### config.mk
export PLATFORM = ihp-sg13g2
export DESIGN_NAME = cpu_ctrl_fsm
export DESIGN_NICKNAME = d
export VERILOG_FILES = /design/src/rtl/cpu_ctrl_fsm.sv
export SDC_FILE = /design/constraint.sdc
export NUM_CORES = 1
export LEC_CHECK = 0
export BUFFER_PORTS_ARGS = -buffer_cell sg13g2_buf_4
export CORE_UTILIZATION = 52
export DETAILED_ROUTE_END_ITERATION = 12
export PLACE_DENSITY = 0.82
export RECOVER_POWER = 50
export SYNTH_ARGS = -nofsm -noshare
export SYNTH_HDL_FRONTEND = slang
export SYNTH_SLANG_ARGS = --single-unit
export TNS_END_PERCENT = 10
### constraint.sdc
create_clock -name CLK -period 1.8 [get_ports CLK]
set_input_delay 0.27 -clock CLK [delete_from_list [all_inputs] [get_ports CLK]]
set_output_delay 0.27 -clock CLK [all_outputs]
set_load 0.005 [all_outputs]
### src/rtl/cpu_ctrl_fsm.sv
// Multi-cycle NotRISC control unit: fetch/decode/execute sequencing with data-memory wait states.
// Optional conditional relative branch (JPZ) is built only when CU_JPZ_EN is defined.
module cpu_ctrl_fsm #(
  parameter int unsigned IW  = 16,
  parameter int unsigned OPW = 4,
  parameter int unsigned RAW = 4,
  parameter int unsigned DAW = 8,
  parameter int unsigned ASW = 3
) (
  input  logic           CLK,
  input  logic           RESET_N,
  input  logic [IW-1:0]  INSTR,
  input  logic           MEM_RDY,
  input  logic           RF_RA_ZERO,
  output logic           PC_CLR,
  output logic           PC_LD,
  output logic           PC_INC,
  output logic [DAW-1:0] PC_OFFSET,
  output logic [DAW-1:0] D_ADDR,
  output logic           D_RD,
  output logic           D_WR,
  output logic           RF_S,
  output logic           RF_W_EN,
  output logic [RAW-1:0] RF_RA_ADDR,
  output logic [RAW-1:0] RF_RB_ADDR,
  output logic [RAW-1:0] RF_W_ADDR,
  output logic [ASW-1:0] ALU_S,
  output logic           HALTED
);

  if ((OPW + DAW + RAW > IW) || (OPW + 3 * RAW > IW)) begin : g_bad_widths
    $error("cpu_ctrl_fsm: instruction fields do not fit in IW");
  end

  localparam logic [OPW-1:0] OP_LOAD  = OPW'(1);
  localparam logic [OPW-1:0] OP_STORE = OPW'(2);
  localparam logic [OPW-1:0] OP_ADD   = OPW'(3);
  localparam logic [OPW-1:0] OP_SUB   = OPW'(4);
  localparam logic [OPW-1:0] OP_AND   = OPW'(5);
  localparam logic [OPW-1:0] OP_OR    = OPW'(6);
`ifdef CU_JPZ_EN
  localparam logic [OPW-1:0] OP_JPZ   = OPW'(7);
`endif
  localparam logic [OPW-1:0] OP_HALT  = '1;

  typedef enum logic [3:0] {
    S_INIT,
    S_FETCH,
    S_DECODE,
    S_LOAD_A,
    S_LOAD_B,
    S_STORE,
    S_ALU,
    S_HALT
`ifdef CU_JPZ_EN
    , S_JUMP
`endif
  } state_e;

  state_e         state_q, state_d;
  logic [IW-1:0]  ir_q, ir_d;
  logic           armed_q, armed_d;

  logic           pc_clr_q, pc_clr_d;
  logic           pc_inc_q, pc_inc_d;
  logic [DAW-1:0] d_addr_q, d_addr_d;
  logic           d_rd_q, d_rd_d;
  logic           d_wr_q, d_wr_d;
  logic           rf_s_q, rf_s_d;
  logic           rf_w_en_q, rf_w_en_d;
  logic [RAW-1:0] ra_q, ra_d;
  logic [RAW-1:0] rb_q, rb_d;
  logic [RAW-1:0] wa_q, wa_d;
  logic [ASW-1:0] alu_s_q, alu_s_d;
  logic           halted_q, halted_d;
`ifdef CU_JPZ_EN
  logic           jump_q, jump_d;
  logic [DAW-1:0] pc_off_q, pc_off_d;
`endif

  logic [OPW-1:0] op_q, op_d;
  logic [RAW-1:0] ra_f, rb_f, lo_f;
  logic [DAW-1:0] addr_f;

  function automatic logic [ASW-1:0] alu_sel(input logic [OPW-1:0] op);
    case (op)
      OP_ADD:  return ASW'(1);
      OP_SUB:  return ASW'(2);
      OP_AND:  return ASW'(3);
      OP_OR:   return ASW'(4);
      default: return '0;
    endcase
  endfunction

  assign op_q = ir_q[IW-1 -: OPW];

  // armed_q delays the INIT->FETCH step by one edge after reset release
  always_comb begin
    armed_d = 1'b1;
    ir_d    = (state_q == S_FETCH) ? INSTR : ir_q;
    state_d = state_q;
    case (state_q)
      S_INIT:   state_d = armed_q ? S_FETCH : S_INIT;
      S_FETCH:  state_d = S_DECODE;
      S_DECODE: begin
        if (op_q == OP_HALT) begin
          state_d = S_HALT;
        end else begin
          case (op_q)
            OP_LOAD:                       state_d = S_LOAD_A;
            OP_STORE:                      state_d = S_STORE;
            OP_ADD, OP_SUB, OP_AND, OP_OR: state_d = S_ALU;
`ifdef CU_JPZ_EN
            OP_JPZ:                        state_d = S_JUMP;
`endif
            default:                       state_d = S_FETCH;
          endcase
        end
      end
      S_LOAD_A: state_d = MEM_RDY ? S_LOAD_B : S_LOAD_A;
      S_LOAD_B: state_d = S_FETCH;
      S_STORE:  state_d = MEM_RDY ? S_FETCH : S_STORE;
      S_ALU:    state_d = S_FETCH;
`ifdef CU_JPZ_EN
      S_JUMP:   state_d = S_FETCH;
`endif
      S_HALT:   state_d = S_HALT;
      default:  state_d = S_INIT;
    endcase
  end

  // Outputs are decoded from the next state and next IR so the registered
  // copies line up with the state they belong to.
  assign op_d   = ir_d[IW-1 -: OPW];
  assign ra_f   = ir_d[IW-OPW-1 -: RAW];
  assign rb_f   = ir_d[IW-OPW-RAW-1 -: RAW];
  assign lo_f   = ir_d[RAW-1:0];
  assign addr_f = ir_d[RAW +: DAW];

  always_comb begin
    pc_clr_d  = 1'b0;
    pc_inc_d  = 1'b0;
    d_addr_d  = '0;
    d_rd_d    = 1'b0;
    d_wr_d    = 1'b0;
    rf_s_d    = 1'b0;
    rf_w_en_d = 1'b0;
    ra_d      = '0;
    rb_d      = '0;
    wa_d      = '0;
    alu_s_d   = '0;
    halted_d  = 1'b0;
`ifdef CU_JPZ_EN
    jump_d    = 1'b0;
    pc_off_d  = '0;
`endif
    case (state_d)
      S_INIT:   pc_clr_d = 1'b1;
      S_FETCH:  pc_inc_d = 1'b1;
      S_DECODE: begin
        ra_d = ra_f;
        rb_d = rb_f;
      end
      S_LOAD_A: begin
        d_rd_d   = 1'b1;
        d_addr_d = addr_f;
      end
      S_LOAD_B: begin
        rf_s_d    = 1'b1;
        rf_w_en_d = 1'b1;
        wa_d      = lo_f;
      end
      S_STORE: begin
        d_wr_d   = 1'b1;
        d_addr_d = addr_f;
        ra_d     = lo_f;
      end
      S_ALU: begin
        rf_w_en_d = 1'b1;
        wa_d      = lo_f;
        alu_s_d   = alu_sel(op_d);
      end
`ifdef CU_JPZ_EN
      S_JUMP: begin
        ra_d     = ra_f;
        pc_off_d = ir_d[DAW-1:0];
        jump_d   = 1'b1;
      end
`endif
      S_HALT:   halted_d = 1'b1;
      default:  ;
    endcase
  end

  always_ff @(posedge CLK or negedge RESET_N) begin
    if (!RESET_N) begin
      state_q   <= S_INIT;
      ir_q      <= '0;
      armed_q   <= 1'b0;
      pc_clr_q  <= 1'b1;
      pc_inc_q  <= 1'b0;
      d_addr_q  <= '0;
      d_rd_q    <= 1'b0;
      d_wr_q    <= 1'b0;
      rf_s_q    <= 1'b0;
      rf_w_en_q <= 1'b0;
      ra_q      <= '0;
      rb_q      <= '0;
      wa_q      <= '0;
      alu_s_q   <= '0;
      halted_q  <= 1'b0;
`ifdef CU_JPZ_EN
      jump_q    <= 1'b0;
      pc_off_q  <= '0;
`endif
    end else begin
      state_q   <= state_d;
      ir_q      <= ir_d;
      armed_q   <= armed_d;
      pc_clr_q  <= pc_clr_d;
      pc_inc_q  <= pc_inc_d;
      d_addr_q  <= d_addr_d;
      d_rd_q    <= d_rd_d;
      d_wr_q    <= d_wr_d;
      rf_s_q    <= rf_s_d;
      rf_w_en_q <= rf_w_en_d;
      ra_q      <= ra_d;
      rb_q      <= rb_d;
      wa_q      <= wa_d;
      alu_s_q   <= alu_s_d;
      halted_q  <= halted_d;
`ifdef CU_JPZ_EN
      jump_q    <= jump_d;
      pc_off_q  <= pc_off_d;
`endif
    end
  end

  assign PC_CLR     = pc_clr_q;
  assign PC_INC     = pc_inc_q;
  assign D_ADDR     = d_addr_q;
  assign D_RD       = d_rd_q;
  assign D_WR       = d_wr_q;
  assign RF_S       = rf_s_q;
  assign RF_W_EN    = rf_w_en_q;
  assign RF_RA_ADDR = ra_q;
  assign RF_RB_ADDR = rb_q;
  assign RF_W_ADDR  = wa_q;
  assign ALU_S      = alu_s_q;
  assign HALTED     = halted_q;

`ifdef CU_JPZ_EN
  // RF_RA_ZERO reflects ra only while JUMP drives RF_RA_ADDR, so it gates the load directly
  assign PC_LD     = jump_q & RF_RA_ZERO;
  assign PC_OFFSET = pc_off_q;
`else
  logic unused_rf_ra_zero;
  assign unused_rf_ra_zero = RF_RA_ZERO;
  assign PC_LD     = 1'b0;
  assign PC_OFFSET = '0;
`endif

endmodule

### ihp-sg13g2_excerpts/config.mk
# Excerpt of ihp-sg13g2/config.mk
# The design's config.mk overrides what is set with ?=.
export DONT_USE_CELLS += \
sg13g2_lgcp_1 \
sg13g2_sighold \
sg13g2_slgcp_1 \
sg13g2_dfrbp_2
export IO_PLACER_V ?= Metal2
export IO_PLACER_H ?= Metal3
export CORE_MARGIN ?= 17.5
export PLACE_DENSITY ?= 0.65
export MIN_ROUTING_LAYER    ?= Metal2
export MAX_ROUTING_LAYER    ?= Metal5
### ihp-sg13g2_excerpts/tech.lef
# Excerpt of ihp-sg13g2/lef/sg13g2_tech.lef
LAYER Metal2
  TYPE ROUTING ;
  DIRECTION VERTICAL ;
  PITCH 0.48 ;
  WIDTH 0.20 ;
END Metal2
LAYER Metal3
  TYPE ROUTING ;
  DIRECTION HORIZONTAL ;
  PITCH 0.42 ;
  WIDTH 0.20 ;
END Metal3
LAYER Metal4
  TYPE ROUTING ;
  DIRECTION VERTICAL ;
  PITCH 0.48 ;
  WIDTH 0.20 ;
END Metal4
LAYER Metal5
  TYPE ROUTING ;
  DIRECTION HORIZONTAL ;
  PITCH 0.42 ;
  WIDTH 0.20 ;
END Metal5
# Excerpt of ihp-sg13g2/lef/sg13g2_stdcell.lef
SITE CoreSite
  CLASS CORE ;
  SIZE 0.48 BY 3.78 ;
END CoreSite
### ihp-sg13g2_excerpts/setRC.tcl
# Excerpt of ihp-sg13g2/setRC.tcl
# kohm/um and pF/um, for estimates until the routed wires are extracted.
set_layer_rc -layer Metal2 -resistance 2.53519E-03 -capacitance 1.69121E-04
set_layer_rc -layer Metal3 -resistance 1.54329E-03 -capacitance 1.82832E-04
set_layer_rc -layer Metal4 -resistance 6.31424E-04 -capacitance 1.66454E-04
set_layer_rc -layer Metal5 -resistance 6.84051E-04 -capacitance 8.57431E-05
set_wire_rc -signal -resistance 2.07259E-03 -capacitance 1.73072E-04
set_wire_rc -clock -resistance 2.48603E-03 -capacitance 1.44812E-04
### ihp-sg13g2_excerpts/cells.lib
/* An excerpt, not the whole library; the values are those that the flow read. Cells: for some kinds
   of gate, the type with the most instances after synthesis of run 1. Some cells of the worst setup
   path after synthesis of run 1 are included. Some of that path's arcs have their delay table, with
   only the index points near the path's slews and loads. Of an arc's conditions, only those that
   set its delay on the path are kept. Everything else is left out. */
/* ihp-sg13g2/lib/sg13g2_stdcell_typ_1p20V_25C.lib */
library (sg13g2_stdcell_typ_1p20V_25C) {
  delay_model : table_lookup;
  capacitive_load_unit (1,pf);
  leakage_power_unit : "1pW";
  time_unit : "1ns";
  voltage_unit : "1V";
  nom_temperature : 25;
  nom_voltage : 1.2;
  operating_conditions (sg13g2_stdcell_typ_1p20V_25C) {
    process : 1;
    temperature : 25;
    voltage : 1.2;
  }
  lu_table_template (TIMING_DELAY_7x7ds1) {
    variable_1 : input_net_transition;
    variable_2 : total_output_net_capacitance;
  }
  cell (sg13g2_a21o_1) {
    area : 12.7008;
    pin (X) {
      direction : "output";
      function : "((A1*A2)+B1)";
      timing () {
        related_pin : "B1";
        timing_sense : positive_unate;
        timing_type : combinational;
        when : "(A1 * !A2)";
        cell_fall (TIMING_DELAY_7x7ds1) {
          index_1 ("0.0186, 0.0966, 0.174");
          index_2 ("0.001, 0.0234");
          values ( \
            "0.0901402, 0.154753", \
            "0.12255, 0.187535", \
            "0.146158, 0.212662" \
          );
        }
      }
    }
    pin (A1) {
      direction : "input";
      capacitance : 0.00271758;
    }
    pin (A2) {
      direction : "input";
      capacitance : 0.00280734;
    }
    pin (B1) {
      direction : "input";
      capacitance : 0.00263163;
    }
  }
  cell (sg13g2_and2_1) {
    area : 9.072;
    cell_leakage_power : 137.61;
    pin (X) {
      direction : "output";
      function : "(A*B)";
    }
    pin (A) {
      direction : "input";
      capacitance : 0.00254256;
    }
    pin (B) {
      direction : "input";
      capacitance : 0.00253612;
    }
  }
  cell (sg13g2_and4_1) {
    area : 14.5152;
    pin (X) {
      direction : "output";
      function : "(A*B*C*D)";
      timing () {
        related_pin : "D";
        timing_sense : positive_unate;
        timing_type : combinational;
        cell_fall (TIMING_DELAY_7x7ds1) {
          index_1 ("0.0186, 0.0966");
          index_2 ("0.001, 0.0234");
          values ( \
            "0.0755129, 0.13527", \
            "0.115428, 0.175677" \
          );
        }
      }
    }
    pin (A) {
      direction : "input";
      capacitance : 0.00236977;
    }
    pin (B) {
      direction : "input";
      capacitance : 0.00249579;
    }
    pin (C) {
      direction : "input";
      capacitance : 0.00249119;
    }
    pin (D) {
      direction : "input";
      capacitance : 0.00249915;
    }
  }
  cell (sg13g2_buf_8) {
    area : 23.5872;
    pin (X) {
      direction : "output";
      function : "A";
      timing () {
        related_pin : "A";
        timing_sense : positive_unate;
        timing_type : combinational;
        cell_fall (TIMING_DELAY_7x7ds1) {
          index_1 ("0.0186, 0.0966");
          index_2 ("0.001, 0.1872, 0.312");
          values ( \
            "0.0630408, 0.128584, 0.164302", \
            "0.100198, 0.166951, 0.202729" \
          );
        }
      }
    }
    pin (A) {
      direction : "input";
      capacitance : 0.00856578;
    }
  }
  cell (sg13g2_dfrbpq_1) {
    area : 48.9888;
    cell_leakage_power : 510.516;
    pin (Q) {
      direction : "output";
      function : "IQ";
    }
    pin (CLK) {
      direction : "input";
      capacitance : 0.00276968;
    }
    pin (D) {
      direction : "input";
      capacitance : 0.00141962;
    }
    pin (RESET_B) {
      direction : "input";
      capacitance : 0.00508666;
    }
    ff (IQ,IQN) {
      clear : "RESET_B'";
      clocked_on : "CLK";
      next_state : "D";
    }
  }
  cell (sg13g2_inv_4) {
    area : 10.8864;
    pin (Y) {
      direction : "output";
      function : "!(A)";
      timing () {
        related_pin : "A";
        timing_sense : negative_unate;
        timing_type : combinational;
        cell_fall (TIMING_DELAY_7x7ds1) {
          index_1 ("0.174, 0.3294, 0.6408");
          index_2 ("0.001, 0.0936, 0.156");
          values ( \
            "0.0399339, 0.151627, 0.196367", \
            "0.0498548, 0.202455, 0.260076", \
            "0.0632911, 0.277363, 0.355427" \
          );
        }
      }
    }
    pin (A) {
      direction : "input";
      capacitance : 0.0112211;
    }
  }
  cell (sg13g2_nor2_1) {
    area : 7.2576;
    cell_leakage_power : 82.9235;
    pin (Y) {
      direction : "output";
      function : "!(A+B)";
    }
    pin (A) {
      direction : "input";
      capacitance : 0.00304068;
    }
    pin (B) {
      direction : "input";
      capacitance : 0.00291906;
    }
  }
  cell (sg13g2_o21ai_1) {
    area : 9.072;
    pin (Y) {
      direction : "output";
      function : "!((A1+A2)*B1)";
      timing () {
        related_pin : "A1";
        timing_sense : negative_unate;
        timing_type : combinational;
        cell_rise (TIMING_DELAY_7x7ds1) {
          index_1 ("0.0186, 0.0966");
          index_2 ("0.001, 0.0234");
          values ( \
            "0.0668415, 0.223627", \
            "0.0953483, 0.256032" \
          );
        }
      }
    }
    pin (A1) {
      direction : "input";
      capacitance : 0.00337155;
    }
    pin (A2) {
      direction : "input";
      capacitance : 0.0033406;
    }
    pin (B1) {
      direction : "input";
      capacitance : 0.00320963;
    }
  }
  cell (sg13g2_or3_1) {
    area : 12.7008;
    pin (X) {
      direction : "output";
      function : "(A+B+C)";
      timing () {
        related_pin : "B";
        timing_sense : positive_unate;
        timing_type : combinational;
        cell_fall (TIMING_DELAY_7x7ds1) {
          index_1 ("0.0186, 0.0966, 0.174");
          index_2 ("0.001, 0.0234, 0.039");
          values ( \
            "0.128107, 0.203094, 0.240933", \
            "0.156272, 0.231527, 0.269774", \
            "0.177169, 0.254006, 0.292505" \
          );
        }
      }
    }
    pin (A) {
      direction : "input";
      capacitance : 0.00259423;
    }
    pin (B) {
      direction : "input";
      capacitance : 0.00252763;
    }
    pin (C) {
      direction : "input";
      capacitance : 0.00240308;
    }
  }
}
; Cells and area after synthesis of run 1, for the excerpt's cell types
[synth_cell_usage]
columns = cell_type, count, total_area_um2
row1 = dfrbpq_1, 50, 2449.4
row2 = and2_1, 15, 136.1
row3 = nor2_1, 13, 94.3
row4 = o21ai_1, 9, 81.6
row5 = a21o_1, 5, 63.5
row6 = buf_8, 4, 94.3
row7 = and4_1, 1, 14.5
row8 = or3_1, 1, 12.7
row9 = inv_4, 1, 10.9
row10 = other types (20), 104, 1030.6
row11 = all cells, 203, 3988.1

; Worst setup path after synthesis of run 1, arc by arc
; Ideal clock, no wire load.
[synth_launch]
path_type = reg2reg
launch_clk_at_ns = 0.0000
[synth_path_arcs]
columns = cell_type, arc, edge_in_out, input_slew_ns, load_pF, cell_delay_ns
row1 = dfrbpq_1, CLK to Q, rise to fall, 0.0000, 0.0084, 0.1635
row2 = buf_8, A to X, fall to fall, 0.0358, 0.0272, 0.0805
row3 = and4_1, D to X, fall to fall, 0.0263, 0.0054, 0.0910
row4 = a21o_1, B1 to X, fall to fall, 0.0312, 0.0033, 0.1020
row5 = o21ai_1, A1 to Y, fall to rise, 0.0285, 0.0174, 0.1855
row6 = inv_4, A to Y, rise to fall, 0.2045, 0.0218, 0.0687
row7 = or3_1, B to X, fall to fall, 0.0510, 0.0014, 0.1413
[synth_capture]
arrival_time_ns = 0.8325
required_time_ns = 1.6787
path_slack_ns = 0.8462

==> metrics.txt, run 1 <==
Worst Skew 0.00255 ns; Least-Margin Pin Slew 0.442 ns; YS warnings 1; Hold Vio Cnt, Final 0; initial core utilization 55.2%; Distinct cells, synth 29; FF-to-FF End ALU_S[2]$_DFF_PN0_; share of cells above drive strength 1 14.0%; final core utilization 66.4%; nets 288; critical path class flop to flop; core footprint 7220 µm²; Metal2 wire length 3410 µm; First-pass DRT Iterations 4; Reg2Reg Depth 4; register area share after synthesis 61.4%; initial detailed-routing violation count 122; H-tree levels 3; Die Ht 123 µm; Via density 5.67; Netlist Area Pre-Place 3990 µm²; antenna-violating nets left 0; Setup crit end kind flop; largest net degree at the start of global routing 9; Rows 22; ant diodes 0; Critical Path RT 1.90 ns; Port-buffer cells 48; status finished, final reports clean; post-synthesis cell count 203; max cap viols 0; CTS Buf Count 9; max-fanout violation count 0; worst reg2reg path startpoint state_q[2]$_DFF_PN0_; Remaining DRCs 0; wire per inst 23.8 µm; commonest cells after routing, fill and taps aside dfrbpq_1 (50), buf_4 (34), dlygate4sd2_1 (22); Post-Route WL 6470 µm; Worst Hold Class input pin to flop; clock sinks 50; Filler Cells Inserted 345; Final Cycle Share 70.8%; FF-to-FF setup slack 0.53 ns; Mean Syn Cell Area 19.6 µm²; Clock Latency Late Sink 0.23 ns; # Taps 0; max-slew violation count 0; first-pass GRT wire length 10,700 µm; routability cong. 0.521; CP Launch Type flop; root buffer cell buf_4; synth-to-layout area growth 20.4%; Max Fclk 0.784 GHz; WL Metal3 2920 µm; Final setup viols 0; max_slew headroom 82.4%; hold-fix buffers at CTS 0; synthesized flop and latch total 50; critical path peak fanout 8; CTS tree built; WL Metal4 148 µm; worst path arrival time 1.37 ns; post-CTS resize count 0; most common cell after layout, fill and taps aside dfrbpq_1; Total GRT Usage 6.33%; CTS Buffer Depth 2; GR Overflow Total 0; vias in the first global route 1,673; num ports 59; RSZ-0062 raised after global routing no; clk slew on worst S/H paths 0.05 ns; CP endpoint ALU_S[2]$_DFF_PN0_; Die Area 15,000 µm²; DP Wirelength 5120 µm; antenna violations before repair 0; die width 123 µm; worst vdd ir 9730 µV; total vias in the final route 1,543; PD cells 772 nW/µm²; min Tclk post-route 1.27 ns; setup TNS 0 ns; Post-CTS Setup Bufs 0; crit path launch state_q[2]$_DFF_PN0_; P_leak 182 nW
==> synth_stat cells <==
| cell type | n | share of area, % |
|---|---|---|
| nand2b_1 | 3 | 0.68 |
| nor2b_2 | 1 | 0.32 |
| dfrbpq_1 | 50 | 61 |
| and2_1 | 15 | 3.4 |
| nor2_1 | 13 | 2.4 |
| o21ai_1 | 9 | 2.0 |
| inv_4 | 1 | 0.27 |
| mux2_1 | 8 | 3.6 |
| nor2b_1 | 11 | 2.5 |
| xor2_1 | 1 | 0.36 |
| a21oi_1 | 10 | 2.3 |
| a221oi_1 | 8 | 2.9 |
| and3_1 | 7 | 2.2 |
| and4_1 | 1 | 0.36 |
| or3_1 | 1 | 0.32 |
| nand3_1 | 6 | 1.4 |
| buf_4 | 2 | 0.73 |
| tiehi | 1 | 0.18 |
| inv_1 | 11 | 1.5 |
| nor3_1 | 6 | 1.4 |
| buf_8 | 4 | 2.4 |
| tielo | 1 | 0.18 |
| buf_1 | 10 | 1.8 |
| a21o_1 | 5 | 1.6 |
| inv_2 | 1 | 0.18 |
| or2_1 | 2 | 0.45 |
| nand2_1 | 12 | 2.2 |
| buf_2 | 2 | 0.45 |
| mux2_2 | 1 | 0.50 |
==> sequential cells by signal (all words and copies together), names as in the netlist, 3 cells and up <==
signal / flops
state_q: 3
RF_RB_ADDR: 4
D_ADDR: 8
RF_W_ADDR: 4
ALU_S: 3
RF_RA_ADDR: 4
ir_q: 16
==> worst max-delay path: stages (launching register included) <==
cell,delay (ns)
dfrbpq_1,0.22
nand2b_1,0.16
nor2_1,0.38
mux2_1,0.28
nor3_1,0.11
==> layer usage <==
| layer | global-route usage (%) | up-vias | part of all wire (%) |
|---|---|---|---|
| Metal1 | - | 836 | - |
| Metal2 | 16.5 | 682 | 53 |
| Metal3 | 9.71 | 25 | 45 |
| Metal4 | 0 | 0 | 2.3 |
| Metal5 | 0 | - | 0 |
==> layout make-up <==
cell class                      count  area [µm²]  area share (%)
Timing Repair Buffer               64         806            16.8
Clock buffer                        9         131            2.72
Multi-Input combinational cell    120        1230            25.7
Sequential cell                    50        2450            51.0
Clock inverter                      6        32.7           0.680
Inverter                           13        78.0            1.63
Tie cell                           10        72.6            1.51
==> worst min-delay path by stage <==
stage,start,endpoint,slack [ns],depth (start not counted)
after floorplan,ir_q[11]$_DFF_PN0_,ir_q[11]$_DFF_PN0_,0.28,2
after global placement,ir_q[11]$_DFF_PN0_,ir_q[11]$_DFF_PN0_,0.30,2
after global routing,INSTR[7],RF_RB_ADDR[3]$_DFF_PN0_,0.17,2
final,INSTR[5],RF_RB_ADDR[1]$_DFF_PN0_,0.19,2
after detailed placement,ir_q[9]$_DFF_PN0_,ir_q[9]$_DFF_PN0_,0.30,2
after CTS,INSTR[5],RF_RB_ADDR[1]$_DFF_PN0_,0.18,2
==> power by group <==
group / switching (W) / internal [W] / total, W
clock network: 0.000229 / 0.000194 / 0.000424
logic: 0.000591 / 0.000561 / 0.00115
registers: 0.000106 / 0.00203 / 0.00213
total: 0.000926 / 0.00278 / 0.00371
==> cell families after synthesis <==
kind of cell / Yosys count / synth area share, %
AND/OR/NAND/NOR: 78 / 17.6
flip-flops: 50 / 61.4
AO/OA/AOI/OAI: 32 / 8.83
buffers and inverters: 31 / 7.32
multiplexers: 9 / 4.14
other: 2 / 0.364
XOR/XNOR: 1 / 0.364
==> through the flow <==
stage	setup WS [ns]	total power, W	area [µm²]	hold slack (ns)	instances
after floorplan	0.846	0.00300	4050	0.282	211
after global placement	0.558	0.00329	4640	0.296	257
after detailed placement	0.545	0.00333	4640	0.300	257
after CTS	0.527	0.00376	4810	0.180	272
after global routing	0.382	0.00394	4800	0.167	272
final	0.525	0.00371	4800	0.190	272
Note: power is estimated with default switching activity, not from simulation.
==> run 2: changes to the inputs <==
ABC_AREA = 1   (was unset)
PLACE_DENSITY = 0.83   (was 0.82)
clock period = 1.3 ns   (was 1.8 ns; I/O delays follow)
==> metrics.txt, run 2 <==
RSZ-0062 raised after global routing yes (was no); min Tclk post-route 1.21 ns (was 1.27 ns); synth top area cells dfrbpq_1 (68%), a21oi_1 (5.0%), nand2_1 (4.2%) (was dfrbpq_1 (61%), mux2_1 (3.6%), and2_1 (3.4%)); worst vdd ir 7480 µV (was 9730 µV); Rows 21 (was 22); max-fanout violation count 0 (unchanged); Final WS setup 0.0922 ns (was 0.525 ns); num ports 59 (unchanged); Total GRT Usage 6.28% (was 6.33%); # Taps 0 (unchanged); YS warnings 1 (unchanged); CTS tree built (unchanged); Power, Total 0.00273 W (was 0.00371 W); Final setup viols 0 (unchanged); GRT Metal2 Usage 17.4% (was 16.5%); total vias in the final route 1,355 (was 1,543); Metal3 Track Usage GR 8.58% (was 9.71%); most common cell after layout, fill and taps aside dfrbpq_1 (unchanged); critical path peak fanout 6 (was 8); Critical Path RT 1.41 ns (was 1.90 ns); WL Metal4 164 µm (was 148 µm); DP Wirelength 4750 µm (was 5120 µm); largest net degree at the start of global routing 9 (unchanged); Final Cycle Share 92.9% (was 70.8%); Netlist Area Pre-Place 3610 µm² (was 3990 µm²); GR Overflow Total 0 (unchanged); Via density 5.21 (was 5.67); status finished, final reports clean (unchanged); dpl ws 0.0345 ns (was 0.545 ns); wire per inst 23.3 µm (was 23.8 µm); Remaining DRCs 0 (unchanged); synth-to-layout area growth 25.8% (was 20.4%); max cap viols 0 (unchanged); register area share after synthesis 67.8% (was 61.4%); critical path class flop to flop (unchanged); CTS Buffer Depth 2 (unchanged); CTS Buf Count 9 (unchanged); clock sinks 50 (unchanged); commonest cells after routing, fill and taps aside dfrbpq_1 (50), buf_4 (47), inv_1 (27) (was dfrbpq_1 (50), buf_4 (34), dlygate4sd2_1 (22)); Mean Syn Cell Area 19.8 µm² (was 19.6 µm²); share of cells above drive strength 1 25.0% (was 14.0%); P_leak 160 nW (was 182 nW); antenna-violating nets left 0 (unchanged); PD cells 601 nW/µm² (was 772 nW/µm²); root buffer cell buf_4 (unchanged); Clock Latency Late Sink 0.23 ns (about the same); WL Metal3 2390 µm (was 2920 µm); nets 276 (was 288); Top FF cell, synth dfrbpq_1 (unchanged); Setup crit end kind flop (unchanged); area leader, netlist dfrbpq_1 (unchanged); synthesized flop and latch total 50 (unchanged); Worst Skew 0.00345 ns (was 0.00255 ns); GR Util Metal4 0.271% (was 0%); CP Launch Type flop (unchanged); H-tree levels 3 (unchanged); Least-Margin Pin Slew 0.218 ns (was 0.442 ns); clk slew on worst S/H paths 0.05 ns (about the same); worst path arrival time 1.31 ns (was 1.37 ns); ant diodes 0 (unchanged); top cell type's share of synthesized area 67.8% (was 61.4%); Port-buffer cells 48 (unchanged); Die Area 14,000 µm² (was 15,000 µm²); Post-Route WL 6070 µm (was 6470 µm); top-count cell post-synth dfrbpq_1 (unchanged); Biggest register ir_q (unchanged); Worst Hold Class input pin to flop (unchanged); Die Ht 118 µm (was 123 µm); initial core utilization 54.8% (was 55.2%); max reg flops 16 (unchanged); post-synthesis cell count 182 (was 203); first-pass GRT wire length 9370 µm (was 10,700 µm); Max Fclk 0.828 GHz (was 0.784 GHz); max-slew violation count 0 (unchanged); die width 118 µm (was 123 µm); initial detailed-routing violation count 57 (was 122); core footprint 6590 µm² (was 7220 µm²); Distinct cells, synth 22 (was 29); antenna violations before repair 0 (unchanged); vias in the first global route 1,383 (was 1,673); Metal2 wire length 3520 µm (was 3410 µm); most frequent cells after synthesis dfrbpq_1 (50), inv_1 (21), nand2_1 (21), a21oi_1 (20), buf_1 (9) (was dfrbpq_1 (50), and2_1 (15), nor2_1 (13), nand2_1 (12)); routability cong. 0.509 (was 0.521); Hold Vio Cnt, Final 0 (unchanged); First-pass DRT Iterations 5 (was 4); Top Usage Layer GRT Metal2 (unchanged); max_slew headroom 91.3% (was 82.4%)
## run 2: per-layer routing
| layer | part of all wire, % | vias to the layer above |
|---|---|---|
| Metal1 | - | 742 |
| Metal5 | 0 | - |
| Metal4 | 2.7 | 0 |
| Metal3 | 39 | 21 |
| Metal2 | 58 | 592 |
## run 2: power by group
group	switching, W	internal (W)
logic	0.0000369	0.0000390
registers	0.00000388	0.00205
clock network	0.000327	0.000269
total	0.000368	0.00236
## run 2: path summary, 6_finish.rpt
kind | from | to | slack [ns] | depth (start not counted)
setup / recovery | state_q[2]$_DFF_PN0_ | D_ADDR[3]$_DFF_PN0_ | 0.09 | 9
hold / removal | INSTR[7] | RF_RB_ADDR[3]$_DFF_PN0_ | 0.12 | 2
setup reg to reg | state_q[2]$_DFF_PN0_ | D_ADDR[3]$_DFF_PN0_ | 0.09 | 9
hold reg to reg | ir_q[4]$_DFF_PN0_ | ir_q[4]$_DFF_PN0_ | 0.32 | 2
max in group asynchronous | RESET_N | ir_q[1]$_DFF_PN0_ | 0.67 | 3
min in group asynchronous | RESET_N | D_ADDR[4]$_DFF_PN0_ | 0.24 | 1
## run 2: repair_timing
item,4_1_cts,5_1_grt
gates resized for setup,0,2
setup buffers,0,6
setup endpoints to repair,0,11
endpoints found under the hold margin,0,0
hold buffers,0,0
## run 2: metrics by stage
| stage | util, % | cell area, µm² | instances | setup TNS (ns) | hold WS, ns |
|---|---|---|---|---|---|
| 6_report | 69.0 | 4550 | 260 | 0 | 0.122 |
| 5_1_grt | 69.0 | 4550 | 260 | -0.0302 | 0.101 |
| 4_1_cts | 68.2 | 4490 | 254 | 0 | 0.115 |
| 3_5_place_dp | 65.7 | 4330 | 239 | 0 | 0.310 |
| 3_3_place_gp | 65.7 | 4330 | 239 | 0 | 0.311 |
| 2_1_floorplan | - | 3670 | 190 | 0 | 0.282 |
## run 2: critical path, cell delays in order (launching register included)
cell	delay, ns
dfrbpq_1	0.19
buf_1	0.11
nor3_2	0.16
nand2_1	0.08
nand2_1	0.09
inv_4	0.05
nor2_2	0.08
nand2_2	0.11
buf_1	0.13
a21oi_1	0.08
## run 2: cell type report
type | instances | area [µm²]
clock buffers | 9 | 131
clock inverters | 6 | 32.7
fillers | 299 | 2050
inverters | 27 | 176
multi-input cells | 89 | 831
flip-flops and latches | 50 | 2450
tie cells | 10 | 72.6
repair buffers | 69 | 853
## run 2: logic make-up after synthesis
logic type	count (synthesis)	synth area share, %
simple gates	60	14.3
compound gates	24	6.03
buf+inv	41	8.94
mux	5	2.51
flops	50	67.8
other cells	2	0.402
==> run 3: changes to the inputs <==
==> constraint.sdc (replaced) <==
create_clock -name CLK -period 1.3 [get_ports CLK]
set_input_delay 0.13 -clock CLK [delete_from_list [all_inputs] [get_ports CLK]]
set_output_delay 0.13 -clock CLK [all_outputs]
set_load 0.005 [all_outputs]
==> metrics.txt, run 3 (synthesized netlist as in run 2, its figures left out) <==
status finished, final reports clean (unchanged); hold path start INSTR[5] (was INSTR[7]); share of cells above drive strength 1 24.1% (was 25.0%); critical path class flop to flop (unchanged); num ports 59 (unchanged); max cap viols 0 (unchanged); P_int 0.00236 W (about the same); CP Launch Type flop (unchanged); H-tree levels 3 (unchanged); Via density 5.19 (was 5.21); worst reg2reg path startpoint state_q[0]$_DFF_PN0_ (was state_q[2]$_DFF_PN0_); Rows 21 (unchanged); root buffer cell buf_4 (unchanged); First-pass DRT Iterations 4 (was 5); Clock Latency Late Sink 0.23 ns (about the same); Switch Pwr 0.000373 W (was 0.000368 W); antenna violations before repair 0 (unchanged); Biggest register ir_q (unchanged); CTS Buf Count 9 (unchanged); initial core utilization 54.8% (unchanged); Max Fclk 0.844 GHz (was 0.828 GHz); ant diodes 0 (unchanged); commonest cells after routing, fill and taps aside dfrbpq_1 (50), buf_4 (44), inv_1 (27) (was dfrbpq_1 (50), buf_4 (47), inv_1 (27)); antenna-violating nets left 0 (unchanged); most common cell after layout, fill and taps aside dfrbpq_1 (unchanged); Total GRT Usage 6.29% (was 6.28%); total vias in the final route 1,333 (was 1,355); DP Wirelength 4670 µm (was 4750 µm); clock sinks 50 (unchanged); Remaining DRCs 0 (unchanged); Die Ht 118 µm (unchanged); max-fanout violation count 0 (unchanged); # Taps 0 (unchanged); min Tclk post-route 1.19 ns (was 1.21 ns); Worst Hold Class input pin to flop (unchanged); Setup crit end kind flop (unchanged); placed insts 238 (was 239); Sw Share 13.6% (was 13.5%); vias in the first global route 1,432 (was 1,383); CTS tree built (unchanged); Sequential Power Share 75.2% (was 75.4%); nets 273 (was 276); Critical Path RT 1.41 ns (about the same); worst vdd ir 8100 µV (was 7480 µV); GR Overflow Total 0 (unchanged); wire per inst 23.0 µm (was 23.3 µm); first-pass GRT wire length 9400 µm (was 9370 µm); combinational power share 2.8% (about the same); max-slew violation count 0 (unchanged); Port-buffer cells 48 (unchanged); worst path arrival time 1.29 ns (was 1.31 ns); max_slew headroom 91.3% (about the same); critical path peak fanout 5 (was 6); core footprint 6590 µm² (unchanged); initial detailed-routing violation count 61 (was 57); synth-to-layout area growth 25.2% (was 25.8%); P_leak 160 nW (about the same); hold-fix buffers at CTS 0 (unchanged); max reg flops 16 (unchanged); largest net degree at the start of global routing 9 (unchanged); clock group share of total power 22.0% (was 21.8%); Worst Skew 0.00565 ns (was 0.00345 ns); die width 118 µm (unchanged); final core utilization 68.6% (was 69.0%); Hold Vio Cnt, Final 0 (unchanged); Die Area 14,000 µm² (unchanged); Final Cycle Share 91.2% (was 92.9%); Post-Route WL 5910 µm (was 6070 µm); clk slew on worst S/H paths 0.05 ns (about the same); crit path launch state_q[0]$_DFF_PN0_ (was state_q[2]$_DFF_PN0_); Final setup viols 0 (unchanged); routability cong. 0.508 (was 0.509); PD cells 605 nW/µm² (was 601 nW/µm²); Filler Cells Inserted 301 (was 299); Non-Filler Instances 257 (was 260); Least-Margin Pin Slew 0.218 ns (about the same); CTS Buffer Depth 2 (unchanged)
==> run 3: changes by cell type in the layout (fill, tap and decap cells not counted) <==
cell / before / now
buf_1: 19 / 16
buf_4: 47 / 44
dlygate4sd2_1: 10 / 13
==> run 3: critical path, cell delays in order, from the launching register on <==
cell and delay, ns:
dfrbpq_1 0.24, nand2_1 0.09, a21oi_1 0.14, nor3_1 0.07
nand2_1 0.10, inv_4 0.05, nor2_2 0.07, nand2_2 0.09
buf_1 0.12, a21oi_1 0.08
==> run 3: final timing paths <==
path | end | slack [ns] | cells past startpoint
hold / removal | RF_RB_ADDR[1]$_DFF_PN0_ | 0.06 | 2
setup / recovery | D_ADDR[1]$_DFF_PN0_ | 0.11 | 9
hold reg to reg | ir_q[6]$_DFF_PN0_ | 0.32 | 2
max in group asynchronous | ir_q[13]$_DFF_PN0_ | 0.59 | 3
setup reg to reg | D_ADDR[1]$_DFF_PN0_ | 0.11 | 9
min in group asynchronous | D_ADDR[4]$_DFF_PN0_ | 0.23 | 1
==> run 3: power groups by stage <==
stage	Clock (W)	Combinational, W	Sequential, W
floorplan	0	0.0000245	0.00209
global placement	0	0.0000747	0.00208
detailed placement	0	0.0000771	0.00209
CTS	0.000619	0.0000777	0.00206
global route	0.000674	0.0000841	0.00205
finish	0.000601	0.0000755	0.00206
==> run 3: area by class of cell <==
cell class	instances	area, µm²	share of cell area (%)
Clock buffer	9	131	2.89
Clock inverter	6	32.7	0.722
Inverter	27	176	3.89
Multi-Input combinational cell	89	831	18.4
Sequential cell	50	2450	54.2
Tie cell	10	72.6	1.60
Timing Repair Buffer	66	831	18.4
==> run 3: timing repair <==
action                     4_1_cts  5_1_grt
resized for setup                0        2
setup endpoints to repair        0       10
setup buffers                    0        4
==> run 3: routing by layer <==
metal / routed length [µm] / vias up / global-route usage (%)
Metal5: 4 / - / 0
Metal4: 152 / 2 / 0.271
Metal3: 2400 / 26 / 8.99
Metal2: 3350 / 571 / 16.9
Metal1: - / 734 / -
==> run 3: per-stage QoR <==
step	area [µm²]	TNS, ns	worst slack (ns)	hold slack [ns]	total power, W
5_1_grt	4520	-0.0153	-0.00928	0.0274	0.00281
3_5_place_dp	4330	0	0.0800	0.295	0.00216
2_1_floorplan	3670	0	0.320	0.217	0.00211
4_1_cts	4490	0	0.0638	0.0417	0.00275
6_report	4520	0	0.115	0.0567	0.00273
3_3_place_gp	4330	0	0.116	0.295	0.00216
